$ cat src/rtl/m_w_stage.sv
// Memory-to-Writeback pipeline register with load extension, writeback mux and retire counter.
// Optional macro WB_TRACE_EN prints each committed GRF write to the simulation log.
module m_w_stage #(
    parameter int          CNT_W     = 32,
    parameter logic [31:0] PC_OFFSET = 32'd8
) (
    input  logic             clk,
    input  logic             reset,
    input  logic             M_en,
    input  logic             M_flush,
    input  logic             M_valid,
    input  logic [31:0]      M_PC,
    input  logic             M_RegWrite,
    input  logic [4:0]       M_A3,
    input  logic [1:0]       M_WBSel,
    input  logic [31:0]      M_ALUResult,
    input  logic [31:0]      M_MemRData,
    input  logic [2:0]       M_LoadType,
    input  logic [31:0]      M_HiLo,
    output logic             W_RegWrite,
    output logic [4:0]       W_A3,
    output logic [31:0]      W_RegData,
    output logic [31:0]      W_PC,
    output logic             W_valid,
    output logic [CNT_W-1:0] W_RetireCnt
);

    logic             valid_q, valid_d;
    logic [31:0]      pc_q, pc_d;
    logic             reg_write_q, reg_write_d;
    logic [4:0]       a3_q, a3_d;
    logic [1:0]       wb_sel_q, wb_sel_d;
    logic [31:0]      alu_result_q, alu_result_d;
    logic [31:0]      mem_rdata_q, mem_rdata_d;
    logic [2:0]       load_type_q, load_type_d;
    logic [31:0]      hilo_q, hilo_d;
    logic [CNT_W-1:0] retire_cnt_q, retire_cnt_d;

    // Flush takes priority over enable; a bubble still carries M_PC for tracing.
    always_comb begin
        valid_d      = valid_q;
        pc_d         = pc_q;
        reg_write_d  = reg_write_q;
        a3_d         = a3_q;
        wb_sel_d     = wb_sel_q;
        alu_result_d = alu_result_q;
        mem_rdata_d  = mem_rdata_q;
        load_type_d  = load_type_q;
        hilo_d       = hilo_q;
        retire_cnt_d = retire_cnt_q + CNT_W'(valid_q);
        if (M_flush) begin
            valid_d      = 1'b0;
            pc_d         = M_PC;
            reg_write_d  = 1'b0;
            a3_d         = 5'd0;
            wb_sel_d     = 2'd0;
            alu_result_d = 32'd0;
            mem_rdata_d  = 32'd0;
            load_type_d  = 3'd0;
            hilo_d       = 32'd0;
        end else if (M_en) begin
            valid_d      = M_valid;
            pc_d         = M_PC;
            reg_write_d  = M_RegWrite;
            a3_d         = M_A3;
            wb_sel_d     = M_WBSel;
            alu_result_d = M_ALUResult;
            mem_rdata_d  = M_MemRData;
            load_type_d  = M_LoadType;
            hilo_d       = M_HiLo;
        end
    end

    always_ff @(posedge clk) begin
        if (!reset) begin
            valid_q      <= 1'b0;
            pc_q         <= 32'd0;
            reg_write_q  <= 1'b0;
            a3_q         <= 5'd0;
            wb_sel_q     <= 2'd0;
            alu_result_q <= 32'd0;
            mem_rdata_q  <= 32'd0;
            load_type_q  <= 3'd0;
            hilo_q       <= 32'd0;
            retire_cnt_q <= '0;
        end else begin
            valid_q      <= valid_d;
            pc_q         <= pc_d;
            reg_write_q  <= reg_write_d;
            a3_q         <= a3_d;
            wb_sel_q     <= wb_sel_d;
            alu_result_q <= alu_result_d;
            mem_rdata_q  <= mem_rdata_d;
            load_type_q  <= load_type_d;
            hilo_q       <= hilo_d;
            retire_cnt_q <= retire_cnt_d;
        end
    end

    logic [7:0]  mem_byte [4];
    logic [7:0]  sel_byte;
    logic [15:0] sel_half;
    logic [31:0] load_ext;

    genvar gi;
    generate
        for (gi = 0; gi < 4; gi++) begin : g_lane
            assign mem_byte[gi] = mem_rdata_q[8*gi +: 8];
        end
    endgenerate

    // Halfword lane comes from offset[1] only; misalignment is trapped upstream.
    always_comb begin
        sel_byte = mem_byte[alu_result_q[1:0]];
        sel_half = alu_result_q[1] ? mem_rdata_q[31:16] : mem_rdata_q[15:0];
        case (load_type_q)
            3'd1:    load_ext = {{24{sel_byte[7]}}, sel_byte};
            3'd2:    load_ext = {24'd0, sel_byte};
            3'd3:    load_ext = {{16{sel_half[15]}}, sel_half};
            3'd4:    load_ext = {16'd0, sel_half};
            default: load_ext = mem_rdata_q;
        endcase
    end

    always_comb begin
        case (wb_sel_q)
            2'd0:    W_RegData = alu_result_q;
            2'd1:    W_RegData = load_ext;
            2'd2:    W_RegData = pc_q + PC_OFFSET;
            default: W_RegData = hilo_q;
        endcase
    end

    assign W_RegWrite  = reg_write_q & valid_q & (a3_q != 5'd0);
    assign W_A3        = a3_q;
    assign W_PC        = pc_q;
    assign W_valid     = valid_q;
    assign W_RetireCnt = retire_cnt_q;

`ifdef WB_TRACE_EN
    always @(posedge clk) begin
        if (reset && W_RegWrite)
            $display("@%h: $%0d <= %h", W_PC, W_A3, W_RegData);
    end
`endif

endmodule
$ cat config.mk
export PLATFORM = asap7
export DESIGN_NAME = m_w_stage
export DESIGN_NICKNAME = d
export VERILOG_FILES = /design/src/rtl/m_w_stage.sv
export SDC_FILE = /design/constraint.sdc
export NUM_CORES = 1
export LEC_CHECK = 0
export BUFFER_PORTS_ARGS = -buffer_cell BUFx4_ASAP7_75t_R
export CORE_MARGIN = 2
export CORE_UTILIZATION = 35
export CORNER = TC
export DETAILED_ROUTE_END_ITERATION = 7
export HOLD_SLACK_MARGIN = 6.0
export SETUP_SLACK_MARGIN = 10.0
export SLEW_MARGIN = 40
export SYNTH_ARGS = -nofsm -noshare
export SYNTH_HDL_FRONTEND = slang
export SYNTH_SLANG_ARGS = --single-unit
$ cat constraint.sdc
# times in ps, capacitances in fF
create_clock -name clk -period 500 [get_ports clk]
set_input_delay 100 -clock clk [delete_from_list [all_inputs] [get_ports clk]]
set_output_delay 100 -clock clk [all_outputs]
set_load 10 [all_outputs]
==> results of run 1 <==
power groups by stage:
stage	Clock, mW	Combinational, mW	Sequential, mW
final	0.385	0.229	0.445
after floorplan	0	0.150	0.455
after global placement	0	0.218	0.460
after global routing	0.401	0.238	0.445
after CTS	0.389	0.226	0.445
after detailed placement	0	0.218	0.460
placed cells by master, fill, tap and decap left out, drive strengths merged, types with 13 or more instances in the layout:
cell    count
NOR2       33
OA21       21
OAI21      45
INV       103
OA211     162
AO221      14
DFFHQN    172
AO32       16
OR4        21
AND3       24
AOI21      13
BUF       322
OR3        51
XNOR2      17
OR2        20
NAND2     183
AO21       23
metrics by stage:
step,cells,util [%],area [µm²]
after floorplan,1028,-,131
after global placement,1356,43.1,156
after detailed placement,1356,43.1,156
after CTS,1409,45.4,165
after global routing,1418,45.9,167
final,1418,45.9,167
state kept, by name (all words and copies together) (netlist names):
signal        count
W_PC             32
W_RetireCnt      32
alu_result_q     32
hilo_q           32
mem_rdata_q      32
W_A3              5
load_type_q       3
wb_sel_q          2
W_valid           1
reg_write_q       1
worst paths after layout:
kind,slack [ps],to,start,cells past startpoint
worst max-delay path,-5,W_RegData[29],W_PC[7]$_SDFFE_PN0P_,6
worst max register to register,169,W_RetireCnt[26]$_SDFF_PN0_,W_valid$_SDFFE_PP0P_,5
worst min register to register,58,W_RetireCnt[30]$_SDFF_PN0_,W_RetireCnt[30]$_SDFF_PN0_,1
worst min-delay path,44,W_RetireCnt[29]$_SDFF_PN0_,reset,3
critical path: cells and delay by family (launching register included):
kind / cells / cell delay, ps
simple gates: 4 / 202
flops: 1 / 55
buf+inv: 1 / 25
compound gates: 1 / 33
layer usage:
layer / GRT usage (%) / vias to the layer above
M7: 0 / -
M6: 0 / 0
M5: 3.96 / 0
M4: 5.33 / 155
M3: 14.8 / 691
M2: 19.9 / 5781
M1: - / 4086
timing repair:
item                                    CTS  global route
gates resized for setup                  43            37
setup buffers                            20             8
hold buffers                              0             0
endpoints found under the setup margin   31            31
pin swaps                                15            16
endpoints found under the hold margin     0             0
cloned                                    1             1
cells by family after synthesis:
family,after synthesis
buffers and inverters,177
AND/OR/NAND/NOR,355
AO/OA/AOI/OAI,305
XOR/XNOR,19
flip-flops,172
final cells by class:
| cell class | instances | area, µm² |
|---|---|---|
| multi-input cells | 681 | 71.2 |
| repair buffers | 296 | 31.3 |
| flip-flops and latches | 172 | 50.3 |
| well taps | 140 | 4.08 |
| clock buffers | 26 | 5.29 |
| inverters | 97 | 4.33 |
| clock inverters | 6 | 0.496 |
| fillers | 1910 | 196 |
==> impl_table.tex, run 1 <==
\begin{tabular}{lr}
\hline
Metric & Value \\
\hline
\multicolumn{2}{l}{\textbf{Run status}} \\
\quad Outcome & finished with violations \\
\quad Violated checks & negative setup slack \\
\multicolumn{2}{l}{\textbf{Power}} \\
\quad Net switching power figure & about 0.30 mW \\
\quad Maximum ir drop on the vdd rail & 0.00269 V \\
\quad Gate power share & a little over a fifth \\
\quad Switching power as a share of total power & around 29\% \\
\quad Power per unit of standard cell area & approximately 6300 mW/mm² \\
\quad Cell Int Power & 0.755 mW \\
\quad Clock power share & between 30 and 40\% \\
\quad Reg power frac & 42.0\% \\
\quad Total Power & 1.06 mW \\
\quad Leakage power & 164 nW \\
\multicolumn{2}{l}{\textbf{Timing}} \\
\quad Period Utilization, post-route & 101\% \\
\quad Final clock skew & 6.73 ps \\
\quad Peak Freq & between 1.5 and 2 GHz \\
\quad Slew Viols, Final & 0 \\
\quad Pin slew with the least headroom to its limit & approximately 160 ps \\
\quad Number of setup violations in the final report & 5 \\
\quad Worst-case setup margin in the final layout & -5.42 ps \\
\quad Period minus WS final & approximately 510 ps \\
\quad Final number of hold-violating endpoints & 0 \\
\quad Hold\_ws & about 44 ps \\
\quad Final setup TNS & -20.2 ps \\
\quad Worst max-slew margin expressed relative to the limit & about 50\% \\
\quad RSZ-0062 raised after global routing & yes \\
\multicolumn{2}{l}{\textbf{Critical path}} \\
\quad Worst endpoint data arrival time & 405 ps \\
\quad Cell chain of the critical path & OR5x1 -> OR4x2 -> OR4x1 -> OR3x1 -> AO32x1 -> BUFx6f \\
\quad Largest stage delay, worst path & roughly 65 ps \\
\quad CP endpoint kind & primary output \\
\quad CP Launch Type & flip-flop \\
\quad Type of the setup path with the least slack & flip-flop to primary output \\
\quad CP max FO & 5 \\
\quad Standard cell with the maximum stage delay on the critical path & OR5x1\_ASAP7\_75t\_R \\
\quad Req. time, crit path & $\sim$400 ps \\
\multicolumn{2}{l}{\textbf{Run}} \\
\quad Max-capacitance violation count & 0 \\
\multicolumn{2}{l}{\textbf{Routing}} \\
\quad Post-detailed-route via-to-cell ratio & around 7.6 \\
\quad Routed length on M2 & 1.63 mm \\
\quad Top routing layer used & M5 \\
\quad Number of iterations in the first detailed-routing pass & 4 \\
\quad Remaining DRCs & 0 \\
\quad Total M4 wirelength after detailed routing & between 500 and 600 µm \\
\quad DR WL M3 & 1.68 mm \\
\quad Total Wirelength & 4.16 mm \\
\quad Iter 0 DRT Violations & $\sim$300 \\
\quad Via count & 10700 \\
\quad Antenna-violating nets left & 0 \\
\quad Routed length per placed instance & approximately 2.9 µm \\
\multicolumn{2}{l}{\textbf{Min path}} \\
\quad Worst min path class & primary input to flip-flop \\
\multicolumn{2}{l}{\textbf{Synthesis}} \\
\quad List of most frequent post-synthesis cells & NAND2x1\_ASAP7\_75t\_R, DFFHQNx1\_ASAP7\_75t\_R, OA211x2\_ASAP7\_75t\_R, INVx1\_ASAP7\_75t\_R, BUFx2\_ASAP7\_75t\_R \\
\quad Synthesized area per cell & about 0.13 µm² \\
\quad Asr flop ratio synth & 0\% \\
\quad Dominant combinational cell family by area after synthesis & compound AO/OA/AOI/OAI gates \\
\quad Cell accounting for the most synthesized area & DFFHQNx1\_ASAP7\_75t\_R \\
\quad Main area contributors after synthesis & DFFHQNx1\_ASAP7\_75t\_R, OA211x2\_ASAP7\_75t\_R, NAND2x1\_ASAP7\_75t\_R, BUFx2\_ASAP7\_75t\_R, OAI21x1\_ASAP7\_75t\_R \\
\quad Post-synthesis share of cell area spent on xor and xnor gates & under 10\% \\
\quad Commonest register cell after synthesis & DFFHQNx1\_ASAP7\_75t\_R \\
\quad Seq/Total Area, Yosys & about two fifths \\
\quad Post-synth top area share & a little under two fifths \\
\quad Seq cells post-synth & roughly 170 \\
\quad Library cell with the highest instance count after synthesis & NAND2x1\_ASAP7\_75t\_R \\
\quad Yosys Warn Count & 1 \\
\quad Yosys cell types & 32 \\
\quad Net count of the mapped netlist & between 1000 and 1500 \\
\quad Cell Area, Synth & between 100 and 150 µm² \\
\quad Post-synthesis instance total & about 1000 \\
\quad Fraction of the mapped netlist area in adder cells & 0\% \\
\quad Simple-gate share of the synthesized area & 24.3\% \\
\quad Post-synthesis compound-gate area fraction & a little over a quarter \\
\multicolumn{2}{l}{\textbf{Final layout}} \\
\quad Diodes inserted & 0 \\
\quad Fraction of layout instances using a drive strength above 1 & a little under half \\
\quad Nets@finish & roughly 1400 \\
\quad Post-synthesis to final-layout area growth & 27.7\% \\
\multicolumn{2}{l}{\textbf{Clock tree}} \\
\quad CTS tree & done \\
\quad Number of buffers between clock root and the deepest sink & 2 \\
\quad CTS clk-pin slew, worst paths & approximately 17 ps \\
\quad H-tree depth reported by CTS & 4 \\
\quad Clock latency on the worst-skew pair & 89 ps \\
\quad Sinks on Clock Net & between 150 and 200 \\
\quad TritonCTS buffer count & 17 \\
\quad Clock root buffer master & BUFx4\_ASAP7\_75t\_R \\
\multicolumn{2}{l}{\textbf{Floorplan}} \\
\quad Placeable Area & between 300 and 400 µm² \\
\quad Die Footprint & approximately 540 µm² \\
\quad Number of placed I/O pins & approximately 250 \\
\quad Die Y & about 23 µm \\
\quad Site Rows & 70 \\
\quad Starting density of the core & between 30\% and 40\% \\
\quad Die X & about 23 µm \\
\multicolumn{2}{l}{\textbf{Placement}} \\
\quad Port Buf Inserts & 246 \\
\quad Final weighted congestion of routability-driven global placement & roughly 0.58 \\
\quad Detail Placement HPWL & 3.21 mm \\
\quad Pre-CTS setup slack & between 30 and 40 ps \\
\multicolumn{2}{l}{\textbf{GRT}} \\
\quad Global-route wire length before repair & about 5.8 mm \\
\quad Vias in the first global route & between 9000 and 10000 \\
\quad Overall Global Routing Usage & between 8 and 9\% \\
\quad Grt ovf & 0 \\
\quad Maximum number of pins on one net before global-route repair & 82 \\
\hline
\end{tabular}
Note: power is estimated with default switching activity, not from simulation.
==> inputs of run 2 (changes only) <==
--- a/config.mk
+++ b/config.mk
@@ -6,7 +6,7 @@
 export NUM_CORES = 1
 export LEC_CHECK = 0
 export BUFFER_PORTS_ARGS = -buffer_cell BUFx4_ASAP7_75t_R
-export CORE_MARGIN = 2
+export CORE_MARGIN = 1
 export CORE_UTILIZATION = 35
 export CORNER = TC
 export DETAILED_ROUTE_END_ITERATION = 7
==> impl_table.tex, run 2 (synthesized netlist as in run 1, its figures left out) <==
\begin{tabular}{lr}
\hline
Metric & Value \\
\hline
\multicolumn{2}{l}{\textbf{Run status}} \\
\quad Outcome & finished with violations \\
\quad Violated checks & negative setup slack \\
\multicolumn{2}{l}{\textbf{Floorplan}} \\
\quad Number of placed I/O pins & 247 (unchanged) \\
\quad Site Rows & 71 (+1.4\%) \\
\quad Die Y & 21.3 µm (-8.6\%) \\
\quad Placeable Area & 370 µm² (+1.7\%) \\
\quad Die X & 21.3 µm (-8.6\%) \\
\quad Die Footprint & 455 µm² (-16\%) \\
\quad Starting density of the core & 35.4\% (-0.61 points) \\
\multicolumn{2}{l}{\textbf{Routing}} \\
\quad Via count & 10600 (-0.79\%) \\
\quad Post-detailed-route via-to-cell ratio & 7.40 (-2.1\%) \\
\quad Routed length per placed instance & 2.69 µm (-8.2\%) \\
\quad Antenna-violating nets left & 0 (unchanged) \\
\quad Total Wirelength & 3.87 mm (-7.0\%) \\
\quad Remaining DRCs & 0 (unchanged) \\
\quad Iter 0 DRT Violations & 342 (+13\%) \\
\quad Number of iterations in the first detailed-routing pass & 4 (unchanged) \\
\multicolumn{2}{l}{\textbf{Timing}} \\
\quad Pin slew with the least headroom to its limit & 145 ps (-14.6 ps) \\
\quad Number of setup violations in the final report & 4 (-1) \\
\quad Period Utilization, post-route & 101\% (-0.12 points) \\
\quad Hold\_ws & 45.8 ps (+1.70 ps) \\
\quad Slew Viols, Final & 0 (unchanged) \\
\quad Worst max-slew margin expressed relative to the limit & 54.7\% (+4.6 points) \\
\quad Worst-case setup margin in the final layout & -4.80 ps (+0.617 ps) \\
\quad Period minus WS final & 505 ps (-0.617 ps) \\
\quad Final clock skew & 6.13 ps (-0.599 ps) \\
\quad Peak Freq & 1.98 GHz (+0.12\%) \\
\quad RSZ-0062 raised after global routing & yes \\
\quad Final number of hold-violating endpoints & 0 (unchanged) \\
\quad Final setup TNS & -11.0 ps (+9.24 ps) \\
\multicolumn{2}{l}{\textbf{Critical path}} \\
\quad CP max FO & 4 (-1) \\
\quad Type of the setup path with the least slack & flip-flop to primary output \\
\quad CP endpoint kind & primary output \\
\quad CP bufs+invs & 2 (+1) \\
\quad Crit path max-delay family & simple AND/OR/NAND/NOR gates \\
\quad Worst endpoint data arrival time & 405 ps (about the same) \\
\quad CP Launch Type & flip-flop \\
\quad Standard cell with the maximum stage delay on the critical path & OR5x1\_ASAP7\_75t\_R \\
\quad Req. time, crit path & 400 ps (about the same) \\
\quad Cell chain of the critical path & OR5x1 -> OR4x2 -> OR4x1 -> BUFx3 -> OAI21x1 -> AO32x1 -> BUFx6f \\
\quad Largest stage delay, worst path & 61 ps (-4 ps) \\
\multicolumn{2}{l}{\textbf{Placement}} \\
\quad Detail Placement HPWL & 2.89 mm (-10\%) \\
\quad Final weighted congestion of routability-driven global placement & 0.580 (+0.26\%) \\
\quad Port Buf Inserts & 246 (unchanged) \\
\multicolumn{2}{l}{\textbf{Clock tree}} \\
\quad Clock root buffer master & BUFx4\_ASAP7\_75t\_R \\
\quad CTS tree & done \\
\quad CTS hold repair buffers & 0 (unchanged) \\
\quad Clock latency on the worst-skew pair & 90 ps (about the same) \\
\quad CTS clk-pin slew, worst paths & 19 ps (+3 ps) \\
\quad Number of buffers between clock root and the deepest sink & 2 (unchanged) \\
\quad H-tree depth reported by CTS & 4 (unchanged) \\
\quad TritonCTS buffer count & 17 (unchanged) \\
\quad Sinks on Clock Net & 172 (unchanged) \\
\multicolumn{2}{l}{\textbf{GRT}} \\
\quad Global-route wire length before repair & 5.53 mm (-4.3\%) \\
\quad Vias in the first global route & 9461 (+0.87\%) \\
\quad Maximum number of pins on one net before global-route repair & 109 (+33\%) \\
\quad Overall Global Routing Usage & 10.0\% (+1.2 points) \\
\quad Grt ovf & 0 (unchanged) \\
\multicolumn{2}{l}{\textbf{Power}} \\
\quad Total Power & 1.08 mW (+1.7\%) \\
\quad Power per unit of standard cell area & 6360 mW/mm² (+0.29\%) \\
\quad Leakage power & 167 nW (+1.9\%) \\
\quad Maximum ir drop on the vdd rail & 0.00209 V (-22\%) \\
\multicolumn{2}{l}{\textbf{Min path}} \\
\quad Worst min path class & primary input to flip-flop \\
\multicolumn{2}{l}{\textbf{Final layout}} \\
\quad Post-layout util & 45.8\% (-0.13 points) \\
\quad Nets@finish & 1426 (+1.2\%) \\
\quad Top library cells by usage in the layout, fill and taps aside & BUFx4\_ASAP7\_75t\_R, NAND2x1\_ASAP7\_75t\_R, DFFHQNx1\_ASAP7\_75t\_R \\
\quad Diodes inserted & 0 (unchanged) \\
\quad Most frequent standard cell in the layout excluding fill and tap cells & BUFx4\_ASAP7\_75t\_R \\
\quad Fraction of layout instances using a drive strength above 1 & 46.7\% (+0.55 points) \\
\quad Post-synthesis to final-layout area growth & 29.6\% \\
\multicolumn{2}{l}{\textbf{Run}} \\
\quad Max-capacitance violation count & 0 (unchanged) \\
\hline
\end{tabular}
## run 2: cell types whose count changed in the layout (fill, tap and decap cells not counted), sizes merged
cell     delta
BUF        +14
CKINVDC     +2
INV         +1
## run 2: worst paths after layout
check                        startpoint                          to  slack (ps)  cells after the start
max                W_PC[3]$_SDFFE_PN0P_               W_RegData[29]          -5                      7
min                               reset  W_RetireCnt[29]$_SDFF_PN0_          46                      3
max reg2reg        W_valid$_SDFFE_PP0P_  W_RetireCnt[26]$_SDFF_PN0_         174                      5
min reg2reg  W_RetireCnt[30]$_SDFF_PN0_  W_RetireCnt[30]$_SDFF_PN0_          57                      1
## run 2: tightest hold or removal path: cells and delay by family
| family | cells | cell delay [ps] |
|---|---|---|
| buffers and inverters | 2 | 38 |
| AO/OA/AOI/OAI | 1 | 10 |
## run 2: timing repair
item	in CTS	in global routing
pin swaps	18	15
gates resized for setup	51	19
gates cloned	2	0
setup buffers	29	15
setup endpoints to repair	32	30
## run 2: final cells by class
type	count	area [µm²]
Clock buffer	23	5.06
Clock inverter	9	1.41
Fill cell	1984	200
Inverter	97	4.32
Multi-Input combinational cell	681	71.2
Sequential cell	172	50.3
Tap cell	142	4.14
Timing Repair Buffer	313	32.9
## run 2: per-layer routing
metal	vias up	GRT usage, %	wire length, µm
M2	5686	23.8	1590
M5	6	3.19	163
M1	4120	-	-
M6	0	0	0
M4	147	3.92	374
M7	-	0	0
M3	669	18.4	1740
## run 2: stage by stage
step / instances / instance area (µm²) / setup WS [ps]
floorplan: 1028 / 131 / 57.3
global placement: 1358 / 156 / 41.3
detailed placement: 1358 / 156 / 38.0
CTS: 1421 / 167 / -7.59
global route: 1437 / 169 / -18.6
finish: 1437 / 169 / -4.80
## run 2: where the power goes
group / leakage, nW / internal (mW) / switching, mW / total (mW)
Sequential: 38.8 / 0.425 / 0.0181 / 0.443
Combinational: 119 / 0.108 / 0.126 / 0.234
Clock: 8.96 / 0.225 / 0.175 / 0.400
Total: 167 / 0.758 / 0.320 / 1.08
==> inputs of run 3 (changes only) <==
--- a/config.mk
+++ b/config.mk
@@ -11,7 +11,6 @@
 export CORNER = TC
 export DETAILED_ROUTE_END_ITERATION = 7
 export HOLD_SLACK_MARGIN = 6.0
-export SETUP_SLACK_MARGIN = 10.0
 export SLEW_MARGIN = 40
 export SYNTH_ARGS = -nofsm -noshare
 export SYNTH_HDL_FRONTEND = slang
==> impl_table.tex, run 3 (synthesized netlist as in run 1, its figures left out) <==
\begin{tabular}{lr}
\hline
Metric & Value \\
\hline
\multicolumn{2}{l}{\textbf{Routing}} \\
\quad DR WL M3 & 1.76 mm (+0.92\%) \\
\quad Total M4 wirelength after detailed routing & 367 µm (-1.9\%) \\
\quad Via count & 10600 (-0.18\%) \\
\quad Iter 0 DRT Violations & 291 (-15\%) \\
\quad Number of iterations in the first detailed-routing pass & 4 (unchanged) \\
\quad Post-detailed-route via-to-cell ratio & 7.38 (-0.18\%) \\
\quad Total Wirelength & 3.87 mm (about the same) \\
\quad Antenna-violating nets left & 0 (unchanged) \\
\quad Remaining DRCs & 0 (unchanged) \\
\quad Routed length on M2 & 1.59 mm (+0.13\%) \\
\quad Routed length per placed instance & 2.69 µm (about the same) \\
\multicolumn{2}{l}{\textbf{Placement}} \\
\quad Final weighted congestion of routability-driven global placement & 0.580 (unchanged) \\
\quad Detail Placement HPWL & 2.89 mm (unchanged) \\
\quad Placed cells & 1358 (unchanged) \\
\quad Port Buf Inserts & 246 (unchanged) \\
\quad Cell area after placement & 156 µm² (unchanged) \\
\quad Pre-CTS setup slack & 38.0 ps (unchanged) \\
\multicolumn{2}{l}{\textbf{Timing}} \\
\quad Period minus WS final & 502 ps (-2.87 ps) \\
\quad Hold\_ws & 46.1 ps (+0.346 ps) \\
\quad Number of setup violations in the final report & 5 (+1) \\
\quad Worst max-slew margin expressed relative to the limit & 54.5\% (-0.16 points) \\
\quad RSZ-0062 raised after global routing & yes \\
\quad Pin slew with the least headroom to its limit & 146 ps (+0.516 ps) \\
\quad Worst-case setup margin in the final layout & -1.93 ps (+2.87 ps) \\
\quad Final number of hold-violating endpoints & 0 (unchanged) \\
\quad Slew Viols, Final & 0 (unchanged) \\
\quad Period Utilization, post-route & 100\% (-0.57 points) \\
\quad Final setup TNS & -4.88 ps (+6.11 ps) \\
\quad Peak Freq & 1.99 GHz (+0.57\%) \\
\quad Final clock skew & 6.09 ps (-0.0411 ps) \\
\multicolumn{2}{l}{\textbf{Clock tree}} \\
\quad TritonCTS buffer count & 17 (unchanged) \\
\quad Sinks on Clock Net & 172 (unchanged) \\
\quad CTS hold repair buffers & 0 (unchanged) \\
\quad Clock latency on the worst-skew pair & 89 ps (about the same) \\
\quad Clock root buffer master & BUFx4\_ASAP7\_75t\_R \\
\quad H-tree depth reported by CTS & 4 (unchanged) \\
\quad CTS clk-pin slew, worst paths & 19 ps (about the same) \\
\quad Number of buffers between clock root and the deepest sink & 2 (unchanged) \\
\quad CTS tree & done \\
\multicolumn{2}{l}{\textbf{Floorplan}} \\
\quad Die Footprint & 455 µm² (unchanged) \\
\quad Die X & 21.3 µm (unchanged) \\
\quad Starting density of the core & 35.4\% (unchanged) \\
\quad Placeable Area & 370 µm² (unchanged) \\
\quad Die Y & 21.3 µm (unchanged) \\
\quad Site Rows & 71 (unchanged) \\
\quad Number of placed I/O pins & 247 (unchanged) \\
\multicolumn{2}{l}{\textbf{Critical path}} \\
\quad Req. time, crit path & 400 ps (about the same) \\
\quad Type of the setup path with the least slack & flip-flop to primary output \\
\quad CP endpoint kind & primary output \\
\quad CP Launch Type & flip-flop \\
\quad Crit path max-delay family & simple AND/OR/NAND/NOR gates \\
\quad Cell chain of the critical path & OR5x1 -> BUFx3 -> OR3x2 -> OR3x1 -> XNOR2x2 -> AO32x1 -> BUFx6f \\
\quad CP max FO & 4 (unchanged) \\
\quad Largest stage delay, worst path & 61 ps (about the same) \\
\quad Worst endpoint data arrival time & 402 ps (-3 ps) \\
\quad CP bufs+invs & 2 (unchanged) \\
\quad Standard cell with the maximum stage delay on the critical path & OR5x1\_ASAP7\_75t\_R \\
\multicolumn{2}{l}{\textbf{GRT}} \\
\quad Grt ovf & 0 (unchanged) \\
\quad Overall Global Routing Usage & 10.0\% (about the same) \\
\quad Vias in the first global route & 9433 (-0.30\%) \\
\quad Maximum number of pins on one net before global-route repair & 109 (unchanged) \\
\quad Global-route wire length before repair & 5.53 mm (about the same) \\
\multicolumn{2}{l}{\textbf{Run status}} \\
\quad Outcome & finished with violations \\
\quad Violated checks & negative setup slack \\
\multicolumn{2}{l}{\textbf{Final layout}} \\
\quad Top library cells by usage in the layout, fill and taps aside & BUFx4\_ASAP7\_75t\_R, NAND2x1\_ASAP7\_75t\_R, DFFHQNx1\_ASAP7\_75t\_R \\
\quad Diodes inserted & 0 (unchanged) \\
\quad Post-synthesis to final-layout area growth & 29.3\% \\
\quad Most frequent standard cell in the layout excluding fill and tap cells & BUFx4\_ASAP7\_75t\_R \\
\quad Number of standard cells in the final layout excluding fillers & 1437 (unchanged) \\
\quad Total non-filler cell area in the finished layout & 169 µm² (-0.16\%) \\
\quad Post-layout util & 45.7\% (-0.075 points) \\
\quad Nets@finish & 1426 (unchanged) \\
\quad Fraction of layout instances using a drive strength above 1 & 46.8\% (+0.077 points) \\
\multicolumn{2}{l}{\textbf{Power}} \\
\quad Maximum ir drop on the vdd rail & 0.00209 V (-0.16\%) \\
\quad Total Power & 1.08 mW (-0.17\%) \\
\quad Power per unit of standard cell area & 6360 mW/mm² (about the same) \\
\quad Leakage power & 167 nW (-0.25\%) \\
\multicolumn{2}{l}{\textbf{Min path}} \\
\quad Worst min path class & primary input to flip-flop \\
\multicolumn{2}{l}{\textbf{Run}} \\
\quad Max-capacitance violation count & 0 (unchanged) \\
\hline
\end{tabular}
==> run 3: cell count changes in the layout (fill, tap and decap cells not counted) <==
cell                 change
AND2x4_ASAP7_75t_R       +1
XNOR2x1_ASAP7_75t_R      -1
XNOR2x2_ASAP7_75t_R      +1
BUFx4_ASAP7_75t_R        +7
AND3x4_ASAP7_75t_R       -1
AND3x2_ASAP7_75t_R       +1
AND2x2_ASAP7_75t_R       -1
BUFx4f_ASAP7_75t_R       -3
BUFx6f_ASAP7_75t_R       -4
==> run 3: routing by layer <==
| metal | GRT usage (%) | part of all wire, % | vias to the layer above |
|---|---|---|---|
| M7 | 0 | 0 | - |
| M6 | 0 | 0 | 0 |
| M5 | 3.09 | 4.0 | 0 |
| M4 | 3.74 | 9.5 | 147 |
| M3 | 18.5 | 45 | 603 |
| M2 | 23.9 | 41 | 5739 |
| M1 | - | - | 4120 |
==> run 3: tightest hold or removal path, stage by stage <==
cell and delay (ps):
BUFx4_ASAP7_75t_R 22, INVx1_ASAP7_75t_R 15, AOI21x1_ASAP7_75t_R 10
==> run 3: timing repair <==
action                                  CTS  global route
pin swaps                                 8            16
cloned                                    2             0
setup buffers                            20            24
endpoints found under the setup margin   27            31
gates resized for setup                  30            30
hold endpoints to repair                  0             0
==> run 3: cell type report <==
type                            instances  area (µm²)
Inverter                               97        4.32
Fill cell                            1972         201
Clock inverter                          9        1.41
Tap cell                              142        4.14
Sequential cell                       172        50.3
Clock buffer                           23        5.06
Timing Repair Buffer                  313        32.7
Multi-Input combinational cell        681        71.2
==> run 3: final timing paths <==
check                                                start                         end  slack, ps  cells after the start
worst min-delay path                                 reset  W_RetireCnt[29]$_SDFF_PN0_         46                      3
worst max-delay path                  W_PC[3]$_SDFFE_PN0P_               W_RegData[21]         -2                      7
worst max register to register        W_valid$_SDFFE_PP0P_  W_RetireCnt[26]$_SDFF_PN0_        173                      5
worst min register to register  W_RetireCnt[30]$_SDFF_PN0_  W_RetireCnt[30]$_SDFF_PN0_         57                      1
==> run 3: power by group <==
| group | internal, mW | leakage, nW | total [mW] | switching [mW] |
|---|---|---|---|---|
| logic | 0.107 | 119 | 0.233 | 0.125 |
| registers | 0.425 | 38.8 | 0.444 | 0.0189 |
| clock network | 0.225 | 8.96 | 0.399 | 0.174 |
